**src/rtl/cc_or_gate.sv**
```systemverilog
// cc_or_gate: bitwise OR with a registered copy, a rise pulse on the registered OR,
// and a saturating count of cycles where the registered result is non-zero.
module cc_or_gate #(
  parameter int WIDTH = 1,
  parameter int CNT_W = 8
) (
  input  logic             clk,
  input  logic             rst_n,
  input  logic [WIDTH-1:0] a,
  input  logic [WIDTH-1:0] b,
  output logic [WIDTH-1:0] y,
  output logic [WIDTH-1:0] y_q,
  output logic             any_rise,
  output logic [CNT_W-1:0] hi_cnt
);
  logic any_q;
  logic prev_any;
  assign y     = a | b;
  assign any_q = |y_q;
  // prev_any holds the previous cycle's |y_q so any_rise lands one cycle after the 0->1
  always_ff @(posedge clk or negedge rst_n)
    if (!rst_n) begin
      y_q      <= '0;
      prev_any <= 1'b0;
      any_rise <= 1'b0;
      hi_cnt   <= '0;
    end else begin
      y_q      <= y;
      prev_any <= any_q;
      any_rise <= any_q & ~prev_any;
      hi_cnt   <= (any_q && !(&hi_cnt)) ? hi_cnt + 1'b1 : hi_cnt;
    end
endmodule

```
**config.mk**
```make
export PLATFORM = ihp-sg13g2
export DESIGN_NAME = cc_or_gate
export DESIGN_NICKNAME = d
export VERILOG_FILES = /design/src/rtl/cc_or_gate.sv
export SDC_FILE = /design/constraint.sdc
export NUM_CORES = 1
export LEC_CHECK = 0
export ABC_AREA = 1
export BUFFER_PORTS_ARGS = -buffer_cell sg13g2_buf_2
export CAP_MARGIN = 20
export CORE_AREA = 35 35 98 101
export DETAILED_ROUTE_END_ITERATION = 16
export DIE_AREA = 0 0 133 136
export GPL_ROUTABILITY_DRIVEN = 0
export HOLD_SLACK_MARGIN = 0.05
export PLACE_DENSITY = 0.45
export SYNTH_ARGS = -nofsm -noshare
export SYNTH_HDL_FRONTEND = slang
export SYNTH_SLANG_ARGS = --single-unit
```
**constraint.sdc**
```tcl
create_clock -name clk -period 1.2 [get_ports clk]
set_input_delay 0.06 -clock clk [delete_from_list [all_inputs] [get_ports clk]]
set_output_delay 0.06 -clock clk [all_outputs]
set_load 0.05 [all_outputs]
```
==> key figures, run 1 <==
STA
  – Final hold violation count: 0
  – Max-fanout violation count: 0
  – Setup TNS: 0 ns
  – Max Clk Rate: 1020 MHz
  – Final period util: 0.820
  – Relative slew slack: 0.920
  – Hold_ws: 0.0687 ns
  – Tmin final: 0.984 ns
  – Clock Skew: 0.00734 ns
  – Setup violators final: 0
  – Slew Limit Fails: 0
  – RSZ-0062 raised after global routing: false
  – Worst Tran Pin Value: 0.199 ns

Clock tree
  – Skew-Pair Late Insertion Delay: 0.17 ns
  – Root buffer cell: buf_2
  – Total clock sinks: 11
  – Total CTS buffers: 3
  – Setup Fix Bufs, Post-CTS: 0
  – H-tree depth: 1
  – Clk buf depth: 2
  – CTS tree: done
  – Worst-path clk slew: 0.07 ns

Global route
  – GR Overflow Total: 0
  – First-pass GRT wire length: 2820 um
  – Pin count of the biggest net entering global routing: 8
  – GRT Util Overall: 0.0152
  – Initial antenna violation count: 0
  – Via count of the first global-routing pass: 419

Detailed routing
  – DRC violations left: 0
  – First-pass detailed-route iteration total: 2
  – Drt via density: 5.33
  – Antenna Nets Post-Route: 0
  – Drt initial violations: 6
  – Wire per inst: 24.7 um
  – DR vias: 421
  – Final wirelength: 1960 um

Critical path
  – Worst Path Arrival: 1.04 ns
  – Crit end category: register
  – CP required: 1.25 ns
  – Crit path max fanout: 6
  – Worst Reg-to-Reg Cells: 6
  – Worst setup path class: register to register
  – Startpoint types: register

Power and ir drop
  – Leak pwr: 167 nW
  – IR drop worst, VDD: 5.96 mV
  – Pwr/cell area: 1050 mW/mm^2

Final layout
  – Synthesis-to-finish area growth: 22.5%
  – Final Cell Area: 0.00114 mm^2
  – # diodes: 0
  – Share of layout cells above drive strength 1: 0.291
  – Fillers: 271
  – Nets: 84

Synth
  – Synth warn: 1
  – Syn nets: 60
  – Largest area contributor in the netlist: dfrbpq_1
  – Synth area leaders: dfrbpq_1 (58%), nand2_1 (10%), nand3_1 (5.8%)
  – Synth Cell Area: 934 um^2
  – FF+latch count, synth: 11
  – Post-Syn Instances: 56
  – Sequential share of the synthesized area: 0.577
  – Synth Area per Inst: 16.7 um^2
  – Synth top area share: 0.577
  – Synth cell types: 18

Worst hold path
  – Worst hold path class: input port to register
  – Hold depth: 2

Floorplan
  – Site Rows: 16
  – Core box area: 0.00380 mm^2
  – Die X: 133 um
  – Die area: 0.0181 mm^2
  – Height of the die: 136 um
  – Initial Utilization: 0.246
  – IO Pins: 15
  – Tapcells: 0

Run
  – Max-capacitance violation count: 0

Place
  – IO buf count: 14
  – Placed cell area: 0.00110 mm^2
  – DPL Wire Length: 1580 um

Status
  – Outcome: finished, final reports clean
## registers in the layout (all words and copies together), names as in the netlist
signal and cells:
any_rise 1, hi_cnt 8, prev_any 1, y_q 1
## kinds of logic after synthesis
| group | after synthesis | synth area share |
|---|---|---|
| compound gates | 3 | 0.0291 |
| xor+xnor | 3 | 0.0466 |
| flops | 11 | 0.577 |
| buf+inv | 7 | 0.0427 |
| simple gates | 32 | 0.305 |
## metrics by stage
step	instances	util	total power [mW]	setup slack, ns
5_1_grt	79	0.301	1.27	0.131
6_report	79	0.301	1.21	0.216
3_3_place_gp	74	0.288	1.09	0.265
2_1_floorplan	56	-	0.965	0.0139
4_1_cts	78	0.297	1.22	0.218
3_5_place_dp	74	0.288	1.09	0.247
## critical path, cell delays in order (launching register included)
cell	delay, ns
dfrbpq_2	0.23
nand2_2	0.08
nor3_2	0.10
buf_1	0.15
nand4_1	0.14
nor3_1	0.11
nor2b_1	0.05
## layer usage
layer	track usage	routed length, um	share of wire
Metal4	0	18	0.0092
Metal2	0.0312	983	0.50
Metal5	0	0	0
Metal3	0.0297	953	0.49
## cell type report
type	instances	area, um^2	share of cell area
clock buffer	3	27.2	0.0238
multi-input combinational	38	356	0.311
sequential	11	544	0.475
inverter	6	32.7	0.0285
timing repair buffer	20	180	0.157
clock inverter	1	5.44	0.00475
## worst paths after layout
check	start	endpoint	slack, ns
max	hi_cnt[0]	hi_cnt[6]	0.22
min	a	y_q	0.07
max reg2reg	hi_cnt[0]	hi_cnt[6]	0.22
min reg2reg	prev_any	any_rise	0.24
max in group asynchronous	rst_n	hi_cnt[7]	0.83
min in group asynchronous	rst_n	hi_cnt[2]	0.10
## synthesized netlist by cell type
library cell / number
o21ai_1: 2
nor2b_1: 2
xnor2_1: 1
nand3_1: 6
nand2_2: 2
nand3b_1: 1
nor3_2: 1
nand2_1: 13
buf_1: 1
nor2_1: 1
inv_1: 6
or2_1: 1
nand2b_1: 1
nor3_1: 1
xor2_1: 2
nand4_1: 3
dfrbpq_1: 11
a21oi_1: 1
## what timing repair did
action,in CTS,in global routing
resized for setup,0,0
endpoints found under the hold margin,0,1
hold buffers,0,1
## placed cells by master (no fill, tap or decap)
| cell type | Yosys | layout |
|---|---|---|
| nand3_1 | 6 | 6 |
| a21oi_1 | 1 | 1 |
| o21ai_1 | 2 | 2 |
| inv_1 | 6 | 7 |
| buf_2 | 0 | 17 |
| xnor2_1 | 1 | 1 |
| nand4_1 | 3 | 3 |
| nor3_2 | 1 | 1 |
| xor2_1 | 2 | 2 |
| dlygate4sd3_1 | 0 | 1 |
| nand3b_1 | 1 | 1 |
| nor2b_1 | 2 | 2 |
| or2_1 | 1 | 1 |
| buf_1 | 1 | 5 |
| nor3_1 | 1 | 1 |
| dfrbpq_1 | 11 | 8 |
| nand2b_1 | 1 | 1 |
| dfrbpq_2 | 0 | 3 |
| nand2_2 | 2 | 2 |
| nor2_1 | 1 | 1 |
| nand2_1 | 13 | 13 |
## report_power, final
group	total [mW]	switching, mW	internal (mW)
clock	0.130	0.0776	0.0525
sequential	0.675	0.0569	0.618
combinational	0.400	0.264	0.136
total	1.21	0.399	0.806
No activity file was read; power rests on OpenSTA's default activity.
==> run 2, diff against run 1 <==
- PLACE_DENSITY: 0.45 -> 0.47
- clock period: 1.2 -> 0.9 ns (I/O delays scaled with it)
==> key figures, run 2 (same netlist as run 1, synthesis figures left out) <==
STA
  – Max-fanout violation count: 0
  – Max Clk Rate: 1140 MHz
  – Slew Limit Fails: 0
  – Relative slew slack: 0.931
  – PnR worst setup slack: 0.0244 ns
  – RSZ-0062 raised after global routing: true
  – Worst Tran Pin Value: 0.174 ns
  – Setup TNS: 0 ns
  – Hold_ws: 0.102 ns
  – Tmin final: 0.876 ns
  – Final period util: 0.973
  – Clock Skew: 0.00780 ns
  – Final hold violation count: 0
  – Setup violators final: 0

Clock tree
  – Total CTS buffers: 3
  – Root buffer cell: buf_2
  – CTS tree: done
  – Skew-Pair Late Insertion Delay: 0.17 ns
  – H-tree depth: 1
  – Clk buf depth: 2
  – Total clock sinks: 11
  – Worst-path clk slew: 0.07 ns

Critical path
  – Worst setup path class: register to register
  – Worst Reg-to-Reg Cells: 6
  – Crit path max fanout: 6
  – CP required: 0.95 ns
  – Crit end category: register
  – Startpoint types: register
  – Worst Path Arrival: 0.93 ns

Floorplan
  – Height of the die: 136 um
  – IO Pins: 15
  – Site Rows: 16
  – Core box area: 0.00380 mm^2
  – Die X: 133 um
  – Tapcells: 0
  – Die area: 0.0181 mm^2
  – Initial Utilization: 0.246

Run
  – Max-capacitance violation count: 0

Global route
  – First-pass GRT wire length: 3030 um
  – Via count of the first global-routing pass: 459
  – Initial antenna violation count: 0
  – GR Overflow Total: 0
  – GRT Util Overall: 0.0158
  – Pin count of the biggest net entering global routing: 9

Final layout
  – Synthesis-to-finish area growth: 36.5%
  – Commonest cells after routing, fill and taps aside: buf_2 (19), buf_1 (16), nand2_1 (11)
  – Largest register FFs: 8
  – Share of layout cells above drive strength 1: 0.333
  – Commonest non-fill, non-tap cell in the layout: buf_2
  – Nets: 98
  – Reg with most FFs: hi_cnt
  – Fin util: 0.335
  – # diodes: 0

Worst hold path
  – Worst hold path class: input port to asynchronous set/reset pin

Power and ir drop
  – Pwr/cell area: 1320 mW/mm^2
  – IR drop worst, VDD: 11.3 mV
  – Leak pwr: 161 nW
  – Pwr Total: 1.68 mW

Place
  – DPL Wire Length: 1560 um
  – Post-place setup slack: -0.0207 ns
  – IO buf count: 14

Status
  – Outcome: finished, final reports clean

Detailed routing
  – DRC violations left: 0
  – DR vias: 443
  – Drt initial violations: 16
  – Drt via density: 4.76
  – Final wirelength: 2040 um
  – First-pass detailed-route iteration total: 2
  – Wire per inst: 21.9 um
  – Antenna Nets Post-Route: 0
-- run 2: cell count changes in the layout (fill, tap and decap cells not counted), sizes merged --
cell,before,now
buf,22,35
dlygate4sd3,1,2
-- run 2: per-stage QoR --
step	area, um^2	instances
2_1_floorplan	942	56
3_3_place_gp	1130	78
3_5_place_dp	1130	78
4_1_cts	1220	89
5_1_grt	1280	93
6_report	1280	93
-- run 2: critical path, cell delays in order, from the launching register on --
cell,delay (ns)
dfrbpq_2,0.21
nand2_2,0.06
nor3_2,0.08
buf_2,0.13
nand4_1,0.12
nor3_1,0.11
nor2b_1,0.05
-- run 2: power by group --
group          total, mW  internal (mW)  switching, mW
combinational      0.604          0.227          0.376
sequential         0.904          0.828         0.0767
clock              0.173         0.0700          0.103
total               1.68           1.13          0.556
-- run 2: what timing repair did --
action / CTS / global route
pin swaps: 0 / 2
gates resized for setup: 1 / 5
setup buffers: 6 / 3
hold endpoints to repair: 1 / 1
setup endpoints to repair: 7 / 8
hold buffers: 1 / 1
-- run 2: area by class of cell --
class | instances | area (um^2)
timing repair buffer | 34 | 294
clock buffer | 3 | 27.2
fill | 266 | 2530
multi-input combinational | 38 | 367
clock inverter | 1 | 5.44
inverter | 6 | 36.3
sequential | 11 | 546
-- run 2: worst paths after layout --
check                      startpoint   endpoint  slack, ns
max                         hi_cnt[1]  hi_cnt[6]       0.02
min                             rst_n  hi_cnt[2]       0.10
max reg2reg                 hi_cnt[1]  hi_cnt[6]       0.02
min reg2reg                  prev_any   any_rise       0.25
max in group asynchronous       rst_n   any_rise       0.55
min in group clk             prev_any   any_rise       0.25
-- run 2: metal layers --
layer	global-route usage	routed length, um	up-vias	part of all wire
Metal5	0	0	-	0
Metal4	0	10	0	0.0049
Metal3	0.0295	953	2	0.47
Metal2	0.0342	1070	177	0.53
Metal1	-	-	264	-
==> run 3, diff against run 2 <==
- ABC_AREA: 1 -> default
- PLACE_DENSITY: 0.47 -> 0.45
==> key figures, run 3 <==
Status
  – Outcome: finished, final reports clean

Floorplan
  – Height of the die: 136 um
  – Tapcells: 0
  – Die area: 0.0181 mm^2
  – IO Pins: 15
  – Die X: 133 um
  – Initial Utilization: 0.231
  – Site Rows: 16
  – Core box area: 0.00380 mm^2

Global route
  – Via count of the first global-routing pass: 361
  – GRT Util Overall: 0.0139
  – GR Overflow Total: 0
  – Initial antenna violation count: 0
  – Pin count of the biggest net entering global routing: 9
  – First-pass GRT wire length: 2550 um

Run
  – Max-capacitance violation count: 0

Synth
  – FF+latch count, synth: 11
  – Synth warn: 1
  – Top cells by count, synth: dfrbpq_1 (11), a21oi_1 (6), nand2_1 (4)
  – Synth top area share: 0.614
  – Post-Syn Instances: 43
  – Post-synthesis mux area share: 0.0620
  – Largest family of logic cells by synthesized area: simple AND/OR/NAND/NOR gates
  – Synth Area per Inst: 20.4 um^2
  – Synth Cell Area: 878 um^2
  – Xor/xnor share of the synthesized area: 0
  – Most common cell in the netlist: dfrbpq_1
  – Sequential share of the synthesized area: 0.614
  – Simple-gate share of the synthesized area: 0.215
  – Syn nets: 47
  – Complex-gate fraction of the synthesized area: 0.0764
  – Largest area contributor in the netlist: dfrbpq_1
  – Synth Flop Type: dfrbpq_1
  – Synth cell types: 16
  – Synth area leaders: dfrbpq_1 (61%), a21oi_1 (6.2%), mux2_1 (6.2%)

Critical path
  – Worst setup path class: register to register
  – CP top delay family: simple AND/OR/NAND/NOR gates
  – CP max stage delay: 0.21 ns
  – Worst-path cell with the longest stage delay: dfrbpq_2
  – Critical path buffer and inverter count: 0
  – Crit path max fanout: 7
  – Crit end category: register
  – Startpoint types: register
  – CP required: 0.95 ns
  – Critical Path, Cell by Cell: and3_1, and2_1, mux2_1
  – Worst Path Arrival: 0.89 ns

Detailed routing
  – DR vias: 331
  – First-pass detailed-route iteration total: 2
  – Drt via density: 5.34
  – Drt initial violations: 22
  – Wire per inst: 27.3 um
  – Final wirelength: 1690 um
  – DRC violations left: 0
  – Antenna Nets Post-Route: 0

Place
  – IO buf count: 14
  – Inst Count DP: 57
  – DPL Wire Length: 1360 um

Clock tree
  – Worst-path clk slew: 0.06 ns
  – Total clock sinks: 11
  – CTS tree: done
  – H-tree depth: 1
  – Setup Fix Bufs, Post-CTS: 0
  – Total CTS buffers: 3
  – Root buffer cell: buf_2
  – Skew-Pair Late Insertion Delay: 0.16 ns
  – Clk buf depth: 2

Final layout
  – Largest register FFs: 8
  – Share of layout cells above drive strength 1: 0.355
  – # diodes: 0
  – Commonest cells after routing, fill and taps aside: buf_2 (17), a21oi_1 (6), dfrbpq_1 (6)
  – Synthesis-to-finish area growth: 19.2%
  – Non-Filler Instances: 62
  – Nets: 67
  – Commonest non-fill, non-tap cell in the layout: buf_2
  – Reg with most FFs: hi_cnt

Power and ir drop
  – Switching power: 646 uW
  – Sequential share of power: 0.562
  – Combinational share of power: 0.343
  – Clock power share: 0.095
  – Net Sw Frac: 0.357
  – Pwr Total: 1.81 mW
  – Pwr/cell area: 1730 mW/mm^2
  – IR drop worst, VDD: 5.10 mV
  – Internal power: 1.16 mW
  – Leak pwr: 177 nW

STA
  – Setup TNS: 0 ns
  – Max-fanout violation count: 0
  – Tmin final: 0.834 ns
  – Max Clk Rate: 1200 MHz
  – RSZ-0062 raised after global routing: false
  – Clock Skew: 0.00155 ns
  – Relative slew slack: 0.943
  – Worst Tran Pin Value: 0.143 ns
  – Slew Limit Fails: 0
  – Setup violators final: 0
  – Final hold violation count: 0
  – Final period util: 0.927

Worst hold path
  – Worst hold path class: input port to register
run 3: cell count changes after synthesis, moves of 3 or more:
cell	delta
inv_1	-5
and2_1	+3
nand2_1	-9
nand3_1	-5
mux2_1	+3
a21oi_1	+5
and3_1	+3
run 3: final timing paths:
| kind | start | end | slack, ns | depth (start not counted) |
|---|---|---|---|---|
| worst max-delay path | hi_cnt[0] | hi_cnt[4] | 0.07 | 3 |
| worst min-delay path | a | y_q | 0.06 | 2 |
| worst max register to register | hi_cnt[0] | hi_cnt[4] | 0.07 | 3 |
| worst min register to register | prev_any | any_rise | 0.24 | 1 |
| max in group asynchronous | rst_n | hi_cnt[7] | 0.58 | 2 |
| min in group asynchronous | rst_n | y_q | 0.11 | 1 |
run 3: stage by stage:
stage | hold slack, ns | utilization | setup slack, ns | cell area, um^2
5_1_grt | 0.0521 | 0.275 | 0.0197 | 1050
3_5_place_dp | 0.222 | 0.262 | 0.0711 | 998
2_1_floorplan | 0.142 | - | 0.00709 | 887
4_1_cts | 0.0515 | 0.275 | 0.0514 | 1050
6_report | 0.0614 | 0.275 | 0.0659 | 1050
3_3_place_gp | 0.223 | 0.262 | 0.0854 | 998
run 3: metal layers:
layer   wire [um]  up-vias  track usage
Metal4          0        0            0
Metal2       1000      135       0.0355
Metal3        687        0       0.0219
Metal1          -      196            -
Metal5          0        -            0
run 3: kinds of logic (layout without fill, tap and decap cells):
| logic type | Yosys count | in the layout |
|---|---|---|
| buf+inv | 2 | 21 |
| flops | 11 | 11 |
| mux | 3 | 3 |
| compound gates | 7 | 7 |
| simple gates | 20 | 20 |
run 3: power groups by stage:
stage          clock network [mW]  logic (mW)  registers [mW]
2_1_floorplan                   0       0.206            1.27
3_3_place_gp                    0       0.637            1.03
3_5_place_dp                    0       0.629            1.04
4_1_cts                     0.182       0.639            1.02
5_1_grt                     0.198       0.663            1.04
6_report                    0.171       0.620            1.02
run 3: cell type report:
| class | instances | area, um^2 |
|---|---|---|
| fillers | 259 | 2760 |
| multi-input cells | 30 | 310 |
| flip-flops and latches | 11 | 548 |
| repair buffers | 16 | 151 |
| clock inverters | 1 | 5.44 |
| inverters | 1 | 5.44 |
| clock buffers | 3 | 27.2 |
run 3: timing repair:
item | in CTS | in global routing
endpoints found under the hold margin | 1 | 0
hold buffers | 1 | 0
resized for setup | 0 | 0
setup endpoints to repair | 0 | 0
